**src/rtl/opram_sequencer_if.sv**
```systemverilog
// Bundle of loader, fetch/core and RAM-macro signals around the op RAM sequencer.
// master is the sequencer's view; slave is the view of the surrounding loader, core and RAM.
interface opram_sequencer_if #(
    parameter int unsigned DATA_W = 8,
    parameter int unsigned ADDR_W = 3
);
    logic              ld_valid;
    logic [ADDR_W-1:0] ld_addr;
    logic [DATA_W-1:0] ld_data;
    logic              ld_ready;
    logic              run;
    logic              jump;
    logic [ADDR_W-1:0] jump_addr;
    logic              op_valid;
    logic [DATA_W-1:0] op;
    logic [ADDR_W-1:0] op_pc;
    logic              op_ready;
    logic              busy;
    logic              ram_ce;
    logic              ram_wre;
    logic              ram_oce;
    logic [ADDR_W-1:0] ram_ad;
    logic [DATA_W-1:0] ram_din;
    logic [DATA_W-1:0] ram_dout;

    modport master (
        input  ld_valid, ld_addr, ld_data, run, jump, jump_addr, op_ready, ram_dout,
        output ld_ready, op_valid, op, op_pc, busy, ram_ce, ram_wre, ram_oce, ram_ad, ram_din
    );

    modport slave (
        output ld_valid, ld_addr, ld_data, run, jump, jump_addr, op_ready, ram_dout,
        input  ld_ready, op_valid, op, op_pc, busy, ram_ce, ram_wre, ram_oce, ram_ad, ram_din
    );
endinterface

```
**src/rtl/opram_sequencer.sv**
```systemverilog
// Shares a single-port op RAM between a program loader and instruction fetch,
// keeping the fetch pc, one outstanding access, jump flush and a valid/ready op output.
module opram_sequencer #(
    parameter int unsigned DATA_W   = 8,
    parameter int unsigned ADDR_W   = 3,
    parameter int unsigned READ_LAT = 2
) (
    input  logic              clk,
    input  logic              rst,
    opram_sequencer_if.master bus
);
    localparam int unsigned CNT_W = 2;

    typedef enum logic [2:0] {
        IDLE  = 3'd0,
        WRITE = 3'd1,
        READ  = 3'd2,
        WAIT  = 3'd3,
        HOLD  = 3'd4
    } state_t;

    state_t            state;
    state_t            state_n;
    logic [ADDR_W-1:0] pc;
    logic [ADDR_W-1:0] pc_n;
    logic [CNT_W-1:0]  wait_cnt;
    logic [CNT_W-1:0]  wait_cnt_n;
    logic              ram_ce_q, ram_wre_q, ram_oce_q, op_valid_q;
    logic              ram_ce_n, ram_wre_n, ram_oce_n, op_valid_n;
    logic [ADDR_W-1:0] ram_ad_q, ram_ad_n, op_pc_q, op_pc_n;
    logic [DATA_W-1:0] ram_din_q, ram_din_n, op_q, op_n;
    logic              consume;
    logic              last_wait;
    logic              flush;

    assign consume   = (state == HOLD) && bus.op_ready;
    assign last_wait = (state == WAIT) && (wait_cnt == CNT_W'(READ_LAT - 1));
    assign flush     = bus.jump && ((state == READ) || (state == WAIT) || (state == HOLD));

    // A jump in the consume cycle redirects to IDLE, so the loader is not taken then.
    assign bus.ld_ready = (state == IDLE) || (consume && !bus.jump);
    assign bus.busy     = (state != IDLE);

    assign bus.op_valid = op_valid_q;
    assign bus.op       = op_q;
    assign bus.op_pc    = op_pc_q;
    assign bus.ram_ce   = ram_ce_q;
    assign bus.ram_wre  = ram_wre_q;
    assign bus.ram_oce  = ram_oce_q;
    assign bus.ram_ad   = ram_ad_q;
    assign bus.ram_din  = ram_din_q;

    // Jump target wins over the post-consume increment.
    always_comb begin
        pc_n = pc;
        if (consume) pc_n = pc + ADDR_W'(1);
        if (bus.jump) pc_n = bus.jump_addr;
    end

    always_ff @(posedge clk or negedge rst) begin
        if (!rst) state <= IDLE;
        else      state <= state_n;
    end

    always_comb begin
        state_n = state;
        case (state)
            IDLE: begin
                if (bus.ld_valid) state_n = WRITE;
                else if (bus.run) state_n = READ;
            end
            WRITE: state_n = IDLE;
            READ:  state_n = WAIT;
            WAIT:  if (last_wait) state_n = HOLD;
            HOLD: begin
                if (consume) begin
                    if (bus.ld_valid) state_n = WRITE;
                    else if (bus.run) state_n = READ;
                    else              state_n = IDLE;
                end
            end
            default: state_n = IDLE;
        endcase
        if (flush) state_n = IDLE;
    end

    // Outputs are decoded from the next state so they are registered alongside it.
    always_comb begin
        ram_ce_n   = 1'b0;
        ram_wre_n  = 1'b0;
        ram_oce_n  = 1'b0;
        op_valid_n = 1'b0;
        ram_ad_n   = ram_ad_q;
        ram_din_n  = ram_din_q;
        op_n       = op_q;
        op_pc_n    = op_pc_q;
        wait_cnt_n = '0;
        case (state_n)
            WRITE: begin
                ram_ce_n  = 1'b1;
                ram_wre_n = 1'b1;
                ram_ad_n  = bus.ld_addr;
                ram_din_n = bus.ld_data;
            end
            READ: begin
                ram_ce_n = 1'b1;
                ram_ad_n = pc_n;
            end
            WAIT: begin
                ram_ce_n   = 1'b1;
                ram_oce_n  = 1'b1;
                wait_cnt_n = (state == WAIT) ? wait_cnt + CNT_W'(1) : '0;
            end
            HOLD:    op_valid_n = 1'b1;
            default: ;
        endcase
        // ram_ad still holds the fetch address during WAIT.
        if ((state == WAIT) && (state_n == HOLD)) begin
            op_n    = bus.ram_dout;
            op_pc_n = ram_ad_q;
        end
    end

    always_ff @(posedge clk or negedge rst) begin
        if (!rst) begin
            pc         <= '0;
            wait_cnt   <= '0;
            ram_ce_q   <= 1'b0;
            ram_wre_q  <= 1'b0;
            ram_oce_q  <= 1'b0;
            ram_ad_q   <= '0;
            ram_din_q  <= '0;
            op_valid_q <= 1'b0;
            op_q       <= '0;
            op_pc_q    <= '0;
        end else begin
            pc         <= pc_n;
            wait_cnt   <= wait_cnt_n;
            ram_ce_q   <= ram_ce_n;
            ram_wre_q  <= ram_wre_n;
            ram_oce_q  <= ram_oce_n;
            ram_ad_q   <= ram_ad_n;
            ram_din_q  <= ram_din_n;
            op_valid_q <= op_valid_n;
            op_q       <= op_n;
            op_pc_q    <= op_pc_n;
        end
    end
endmodule

```
**src/flat_wrapper.sv**
```systemverilog
// flat-port wrapper written by rule: the top's interface ports become plain ports
module opram_sequencer_flat 
#(
    parameter int unsigned DATA_W   = 8,
    parameter int unsigned ADDR_W   = 3,
    parameter int unsigned READ_LAT = 2
)
  (clk, rst, bus_ld_valid, bus_ld_addr, bus_ld_data, bus_run, bus_jump, bus_jump_addr, bus_op_ready, bus_ram_dout, bus_ld_ready, bus_op_valid, bus_op, bus_op_pc, bus_busy, bus_ram_ce, bus_ram_wre, bus_ram_oce, bus_ram_ad, bus_ram_din);
  opram_sequencer_if #(.DATA_W(DATA_W), .ADDR_W(ADDR_W)) bus_i ();
  input  logic clk;
  input  logic rst;
  input wire logic [$bits(bus_i.ld_valid)-1:0] bus_ld_valid;
  input wire logic [$bits(bus_i.ld_addr)-1:0] bus_ld_addr;
  input wire logic [$bits(bus_i.ld_data)-1:0] bus_ld_data;
  input wire logic [$bits(bus_i.run)-1:0] bus_run;
  input wire logic [$bits(bus_i.jump)-1:0] bus_jump;
  input wire logic [$bits(bus_i.jump_addr)-1:0] bus_jump_addr;
  input wire logic [$bits(bus_i.op_ready)-1:0] bus_op_ready;
  input wire logic [$bits(bus_i.ram_dout)-1:0] bus_ram_dout;
  output wire logic [$bits(bus_i.ld_ready)-1:0] bus_ld_ready;
  output wire logic [$bits(bus_i.op_valid)-1:0] bus_op_valid;
  output wire logic [$bits(bus_i.op)-1:0] bus_op;
  output wire logic [$bits(bus_i.op_pc)-1:0] bus_op_pc;
  output wire logic [$bits(bus_i.busy)-1:0] bus_busy;
  output wire logic [$bits(bus_i.ram_ce)-1:0] bus_ram_ce;
  output wire logic [$bits(bus_i.ram_wre)-1:0] bus_ram_wre;
  output wire logic [$bits(bus_i.ram_oce)-1:0] bus_ram_oce;
  output wire logic [$bits(bus_i.ram_ad)-1:0] bus_ram_ad;
  output wire logic [$bits(bus_i.ram_din)-1:0] bus_ram_din;
  assign bus_i.ld_valid = bus_ld_valid;
  assign bus_i.ld_addr = bus_ld_addr;
  assign bus_i.ld_data = bus_ld_data;
  assign bus_i.run = bus_run;
  assign bus_i.jump = bus_jump;
  assign bus_i.jump_addr = bus_jump_addr;
  assign bus_i.op_ready = bus_op_ready;
  assign bus_i.ram_dout = bus_ram_dout;
  assign bus_ld_ready = bus_i.ld_ready;
  assign bus_op_valid = bus_i.op_valid;
  assign bus_op = bus_i.op;
  assign bus_op_pc = bus_i.op_pc;
  assign bus_busy = bus_i.busy;
  assign bus_ram_ce = bus_i.ram_ce;
  assign bus_ram_wre = bus_i.ram_wre;
  assign bus_ram_oce = bus_i.ram_oce;
  assign bus_ram_ad = bus_i.ram_ad;
  assign bus_ram_din = bus_i.ram_din;
  opram_sequencer #(.DATA_W(DATA_W), .ADDR_W(ADDR_W), .READ_LAT(READ_LAT)) u_core (.clk(clk), .rst(rst), .bus(bus_i));
endmodule
```
**config.mk**
```make
export PLATFORM = asap7
export DESIGN_NAME = opram_sequencer_flat
export DESIGN_NICKNAME = d
export VERILOG_FILES = /design/src/rtl/opram_sequencer_if.sv /design/src/rtl/opram_sequencer.sv /design/src/flat_wrapper.sv
export SDC_FILE = /design/constraint.sdc
export NUM_CORES = 1
export LEC_CHECK = 0
export ABC_AREA = 1
export ABC_CLOCK_PERIOD_IN_PS = 335
export BUFFER_PORTS_ARGS = -buffer_cell BUFx2_ASAP7_75t_R
export CAP_MARGIN = 10
export CORE_MARGIN = 1.2
export CORE_UTILIZATION = 53
export CORNER = TC
export DETAILED_ROUTE_END_ITERATION = 16
export PLACE_DENSITY = 0.78
export SYNTH_ARGS = -nofsm -noshare
export SYNTH_HDL_FRONTEND = slang
export SYNTH_SLANG_ARGS = --single-unit
```
**constraint.sdc**
```tcl
# times in ps, capacitances in fF
create_clock -name clk -period 335 [get_ports clk]
set_input_delay 16.75 -clock clk [delete_from_list [all_inputs] [get_ports clk]]
set_output_delay 16.75 -clock clk [all_outputs]
set_load 10 [all_outputs]
```
==> out/metrics.csv, run 1 <==
stage,metric,value,unit
global_routing,largest net degree at the start of global routing,34,
critical_path,CP Depth,8,
synth,synth top area cells,"DFFASRHQNx1 (49%), INVx1 (6.4%), AOI21x1 (5.0%), OAI21x1 (5.0%), NAND2x1 (4.8%)",
critical_path,FF-to-FF setup slack,18,ps
global_routing,GRT overflow,0,
power,pwr/cell area,17400,nW/um^2
sta,Relative slew margins,0.533,
critical_path,crit path max fanout,12,
placed_design,Detailed Place HPWL,354,um
synth,Post-synth top flop,DFFASRHQNx1,
sta,final hold viol count,0,
drt,Initial DRC Count,16,
floorplanning,Die H,9.33,um
power,Clock Power Share,0.134,
synth,syn avg cell area,0.148,um^2
critical_path,CP required,369,ps
drt,DR vias/cell,5.32,
synth,distinct cell type count after synthesis,26,
floorplanning,FP Rows,25,
cells_and_area,share of cells above drive strength 1,0.425,
global_routing,Top Usage Layer GRT,M3,
floorplanning,chip width,9.33,um
cts,clock-pin slew of the registers on the worst-case setup and hold paths,30,ps
floorplanning,core area,46.3,um^2
sta,Final Skew,4.40,ps
critical_path,Buf/Inv on CP,1,
cells_and_area,final net count,321,
power,Leak,24.7,nW
worst_hold_path,Worst Hold Class,input pin to flop,
power,Switching Power,0.308,mW
drt,drt first pass iters,3,
floorplanning,Initial Util,0.550,
cells_and_area,Multi-input gate area,10.2,um^2
cts,clock root buffer,BUFx2,
sta,RSZ-0062 raised after global routing,false,
critical_path,worst r2r path cells,8,
critical_path,FF-to-FF Start,u_core.state[1],
critical_path,FF-to-FF End,u_core.bus.ram_ad[0],
cells_and_area,Antenna Cells,0,
sta,fin crit share,0.947,
synth,Post-synth ARST share,1.00,
cells_and_area,area occupied by registers,12.5,um^2
synth,top-area cell type share of the netlist area,0.492,
floorplanning,die area,87.0,um^2
cells_and_area,fill count,241,
outcome,status,finished clean,
power,sequential power share,0.278,
drt,Routed WL per cell,1.38,um
global_routing,M4 Usage GRT,0.0382,
critical_path,worst setup path endpoint,u_core.bus.ram_ad[0],
power,logic gate share of total power,0.588,
cts,Num Clock Sinks,33,
sta,max-slew violations,0,
cells_and_area,utilization after layout,0.754,
synth,Post-Syn Area,25.4,um^2
critical_path,Worst setup EP type,flop,
drt,antenna-violating nets left,0,
power,Tot Pwr,0.608,mW
critical_path,Critical Path Source Type,flop,
worst_hold_path,Worst Hold Depth,5,
placed_design,Inst Count DP,306,
floorplanning,I/O Pins,56,
cts,later-pin clock latency in the skew report,51,ps
global_routing,vias in the first global route,1852,
sta,TNS Setup,0,ps
critical_path,WS Path Type,flop to flop,
placed_design,gpl congestion,0.502,
global_routing,first-pass GRT wire length,786,um
critical_path,CP max stage cell,DFFASRHQNx1,
drt,Vias,1831,
power,internal power,0.300,mW
synth,register area share after synthesis,0.492,
synth,register bit count reported by yosys,33,
drt,Remaining DRCs,0,
cells_and_area,Finished Layout Cells,344,
cts,cts bufs inserted,5,
cts,Max clock buf depth,2,
power,Sw Ratio,0.506,
sta,post-route minimum period,317,ps
critical_path,crit-path most repeated cell,NAND2x2,
cts,htree depth,2,
synth,Yosys warning count,1,
sta,setup violators final,0,
cells_and_area,synth-to-layout area growth,37.2,%
critical_path,list of cells traversed by the critical path,"NAND2x2, AO21x1, NOR2x1, OAI21x1, INVx4, NAND2x2, NAND3x1, NAND2x2",
critical_path,"CP delay by family, top",simple AND/OR/NAND/NOR gates,
placed_design,number of buffers added on ports,55,
drt,final wirelength,474,um
synth,cells after synthesis,172,
sta,worst slew pin tran,149,ps
global_routing,GRT Util Overall,0.0704,
global_routing,GR Layer Usage M3,0.142,
global_routing,grt M2 use,0.136,
synth,largest area contributor in the netlist,DFFASRHQNx1,
run,Max-cap violations,0,
critical_path,Worst Setup SP,u_core.state[1],
critical_path,slowest cell delay on critical path,86,ps
cts,CTS tree,built,
power,Peak VDD IR,4.60,mV
critical_path,Worst EP arrival,352,ps
sta,Peak Freq,3150,MHz
[synthesized netlist by cell type, types with 4 or more instances]
cell	number
AND3x1	11
AO21x2	8
AOI21x1	11
DFFASRHQNx1	33
INVx1	37
NAND2x1	14
NAND2x2	5
NOR2x1	11
NOR2x2	4
NOR3x1	4
OAI21x1	11
[placed cells by master, fill, tap and decap left out, types with 8 or more instances in the layout]
cell type	Yosys	layout
NOR2x1	11	11
INVx1	37	37
AOI21x1	11	11
OAI21x1	11	11
TIEHIx1	1	33
BUFx2	3	91
DFFASRHQNx1	33	33
NAND2x1	14	14
AND3x1	11	11
AO21x2	8	8
[sequential cells by signal (all words and copies together) (netlist names)]
register and count:
u_core.pc 3, u_core.wait_cnt 2, u_core.bus.ram_ce 1, u_core.bus.op 8, u_core.bus.ram_wre 1, u_core.bus.ram_oce 1, u_core.bus.op_valid 1, u_core.bus.op_pc 3
u_core.bus.ram_din 8, u_core.state 2, u_core.bus.ram_ad 3
[tightest hold or removal path: stages]
cell	delay, ps
BUFx2	15
INVx1	9
NOR3x1	13
AOI21x1	9
NAND2x1	8
[how the worst min path moves through the flow]
stage | startpoint | to | slack (ps)
CTS | bus_jump_addr[0] | u_core.pc[0] | 1
global placement | bus_ram_dout[1] | u_core.bus.op[1] | 41
global route | bus_jump_addr[0] | u_core.pc[0] | 0.4
floorplan | rst | u_core.bus.op[0] | -4
finish | bus_ld_addr[1] | u_core.bus.ram_ad[1] | 1
detailed placement | bus_ram_dout[1] | u_core.bus.op[1] | 41
[power groups by stage]
| stage | clock (mW) | combinational, mW | sequential (mW) |
|---|---|---|---|
| 2_1_floorplan | 0 | 0.307 | 0.170 |
| 3_3_place_gp | 0 | 0.350 | 0.171 |
| 3_5_place_dp | 0 | 0.352 | 0.172 |
| 4_1_cts | 0.0818 | 0.359 | 0.169 |
| 5_1_grt | 0.0853 | 0.372 | 0.170 |
| 6_report | 0.0814 | 0.357 | 0.169 |
[repair_timing]
item / 4_1_cts / 5_1_grt
setup buffers: 0 / 0
hold buffers: 28 / 2
hold endpoints to repair: 51 / 2
gates resized for setup: 0 / 0
[area by class of cell]
type                            instances  area share
Inverter                               41      0.0547
Multi-Input combinational cell         91       0.293
Timing Repair Buffer                   88       0.187
Clock buffer                            8      0.0242
Tap cell                               50      0.0418
Tie cell                               33      0.0413
Sequential cell                        33       0.358
[cells by family after synthesis]
family                 Yosys count  synth area share
buffers and inverters           47             0.104
flip-flops                      33             0.492
AND/OR/NAND/NOR                 57             0.249
XOR/XNOR                         2            0.0126
other                            1           0.00172
AO/OA/AOI/OAI                   32             0.140
[through the flow]
step	hold WS, ps	cell area (um^2)	worst slack (ps)
after floorplan	-4.41	26.8	25.8
after global placement	40.6	31.9	26.4
after detailed placement	41.0	31.9	22.4
after CTS	1.07	34.8	19.3
after global routing	0.356	34.9	5.30
final	1.37	34.9	17.7
[metal layers]
layer / part of all wire / wire length [um] / vias to the layer above
M1: - / - / 727
M2: 0.36 / 169 / 975
M3: 0.49 / 230 / 94
M4: 0.097 / 46 / 35
M5: 0.059 / 28 / 0
M6: 0 / 0 / 0
M7: 0 / 0 / -
No activity file was read; power rests on OpenSTA's default activity.
==> inputs of run 2 (changes only) <==
--- a/config.mk
+++ b/config.mk
@@ -7,13 +7,13 @@
 export LEC_CHECK = 0
 export ABC_AREA = 1
 export ABC_CLOCK_PERIOD_IN_PS = 335
-export BUFFER_PORTS_ARGS = -buffer_cell BUFx2_ASAP7_75t_R
 export CAP_MARGIN = 10
 export CORE_MARGIN = 1.2
-export CORE_UTILIZATION = 53
+export CORE_UTILIZATION = 59
 export CORNER = TC
 export DETAILED_ROUTE_END_ITERATION = 16
-export PLACE_DENSITY = 0.78
+export DONT_BUFFER_PORTS = 1
+export PLACE_DENSITY = 0.74
 export SYNTH_ARGS = -nofsm -noshare
 export SYNTH_HDL_FRONTEND = slang
 export SYNTH_SLANG_ARGS = --single-unit
==> out/metrics.csv, run 2 (synthesized netlist as in run 1, its figures left out) <==
stage,metric,value,unit,change
floorplanning,die area,80.4,um^2,-7.6%
cells_and_area,final net count,298,,-7.2%
critical_path,crit-path most repeated cell,BUFx2,,
critical_path,FF-to-FF Start,u_core.state[0],,
global_routing,GRT overflow,0,,unchanged
cts,Max clock buf depth,2,,unchanged
cells_and_area,most frequent cells in the layout,"BUFx2 (64), INVx1 (37), DFFASRHQNx1 (33), TIEHIx1 (33), NAND2x1 (14)",,
cts,cts bufs inserted,5,,unchanged
critical_path,list of cells traversed by the critical path,"NAND2x2, NOR2x2, AND2x2, OA21x2, NAND2x1, BUFx6f, NOR2x1, BUFx2, AOI21x1, BUFx2",,
critical_path,crit path max fanout,22,,+10
drt,DR vias/cell,5.73,,+7.7%
power,Switching Power,0.309,mW,+0.44%
sta,max-slew violations,0,,unchanged
floorplanning,Die H,8.97,um,-3.9%
run,Max-cap violations,0,,unchanged
power,sequential power share,0.288,,+0.010
critical_path,CP max stage cell,DFFASRHQNx1,,
cells_and_area,share of cells above drive strength 1,0.376,,-0.0488
critical_path,WS Path Type,flop to flop,,
floorplanning,Initial Util,0.632,,+0.0826
cts,CTS tree,built,,
floorplanning,chip width,8.97,um,-3.9%
critical_path,CP required,370,ps,about the same
critical_path,slowest cell delay on critical path,84,ps,-2 ps
cells_and_area,Antenna Cells,0,,unchanged
global_routing,vias in the first global route,1762,,-4.9%
floorplanning,FP Rows,23,,-8.0%
sta,setup violators final,0,,unchanged
cts,later-pin clock latency in the skew report,51,ps,about the same
cells_and_area,"commonest non-fill, non-tap cell in the layout",BUFx2,,
sta,TNS Setup,0,ps,unchanged
drt,drt first pass iters,2,,-1
placed_design,number of buffers added on ports,0,,-100%
power,pwr/cell area,17600,nW/um^2,+1.3%
sta,fin crit share,0.965,,+0.0177
sta,RSZ-0062 raised after global routing,false,,
cts,clock root buffer,BUFx2,,
drt,final wirelength,508,um,+7.2%
cells_and_area,fin area,33.0,um^2,-5.4%
placed_design,gpl congestion,0.543,,+8.2%
sta,Final Skew,5.10,ps,+0.702 ps
drt,Routed WL per cell,1.60,um,+16%
power,internal power,0.274,mW,-8.8%
placed_design,DP Area,28.0,um^2,-12%
cts,clock-pin slew of the registers on the worst-case setup and hold paths,33,ps,+3 ps
critical_path,Worst setup EP type,flop,,
power,Clock Power Share,0.120,,-0.014
worst_hold_path,Worst Hold Class,input pin to asynchronous set/reset pin,,
sta,Peak Freq,3090,MHz,-1.8%
cts,htree depth,2,,unchanged
drt,Initial DRC Count,15,,-1
critical_path,Worst EP arrival,358,ps,+6 ps
cts,Post-CTS Resized,0,,unchanged
floorplanning,core area,40.2,um^2,-13%
drt,Remaining DRCs,0,,unchanged
global_routing,largest net degree at the start of global routing,34,,unchanged
power,logic gate share of total power,0.592,,+0.004
floorplanning,I/O Pins,56,,unchanged
critical_path,Worst Setup SP,u_core.state[0],,
drt,antenna-violating nets left,0,,unchanged
cts,Num Clock Sinks,33,,unchanged
sta,Relative slew margins,0.556,,+0.0230
power,Sw Ratio,0.530,,+0.0241
sta,worst slew pin tran,142,ps,-7.37 ps
global_routing,first-pass GRT wire length,829,um,+5.5%
sta,post-route minimum period,323,ps,+5.93 ps
global_routing,GRT Util Overall,0.0835,,+0.0131
drt,Vias,1817,,-0.76%
power,Leak,23.7,nW,-4.2%
power,Peak VDD IR,7.26,mV,+58%
cells_and_area,synth-to-layout area growth,29.9,%,
sta,worst hold slack,1.60,ps,+0.229 ps
critical_path,Critical Path Source Type,flop,,
sta,final hold viol count,0,,unchanged
outcome,status,finished clean,,
placed_design,Detailed Place HPWL,348,um,-1.5%
-- run 2: power by group through the flow --
stage                     clock (mW)  combinational, mW  sequential [mW]
final                         0.0699              0.345            0.168
after global placement             0              0.316            0.170
after CTS                     0.0707              0.344            0.167
after floorplan                    0              0.307            0.170
after detailed placement           0              0.319            0.171
after global routing          0.0743              0.359            0.169
-- run 2: final cells by class --
type | instances | area (um^2)
Clock buffer | 6 | 0.569
Clock inverter | 2 | 0.146
Fill cell | 167 | 7.20
Inverter | 41 | 1.91
Multi-Input combinational cell | 91 | 10.2
Sequential cell | 33 | 12.5
Tap cell | 46 | 1.34
Tie cell | 33 | 1.44
Timing Repair Buffer | 65 | 4.88
-- run 2: worst max-delay path, delay by kind of cell, from the launching register on --
family | cells | cell delay, ps
AND/OR/NAND/NOR | 5 | 103
flip-flops | 1 | 84
AO/OA/AOI/OAI | 2 | 37
buffers and inverters | 3 | 76
-- run 2: worst paths after layout --
| path | slack, ps | cells past startpoint | to |
|---|---|---|---|
| worst min register to register | 52 | 1 | u_core.bus.op_pc[2] |
| min in group clk | 3 | 4 | u_core.state[1] |
| max in group asynchronous | 301 | 2 | u_core.bus.ram_din[6] |
| worst max register to register | 12 | 10 | u_core.bus.op[3] |
| worst max-delay path | 12 | 10 | u_core.bus.op[3] |
| worst min-delay path | 2 | 2 | u_core.bus.op[5] |
-- run 2: per-layer routing --
layer | GRT usage | vias up | routed length, um
M7 | 0 | - | 0
M6 | 0 | 0 | 0
M5 | 0.0331 | 0 | 31
M4 | 0.0401 | 36 | 57
M3 | 0.172 | 127 | 254
M2 | 0.164 | 973 | 165
M1 | - | 681 | -
-- run 2: per-stage QoR --
step	worst slack [ps]	total power [mW]	util	cells
2_1_floorplan	25.8	0.477	-	204
3_3_place_gp	29.0	0.486	0.696	250
3_5_place_dp	22.4	0.490	0.696	250
4_1_cts	15.6	0.582	0.819	316
5_1_grt	2.95	0.602	0.821	317
6_report	11.7	0.583	0.821	317
-- run 2: repair_timing --
action | in CTS | in global routing
hold buffers | 58 | 1
setup buffers | 0 | 0
hold endpoints to repair | 60 | 1
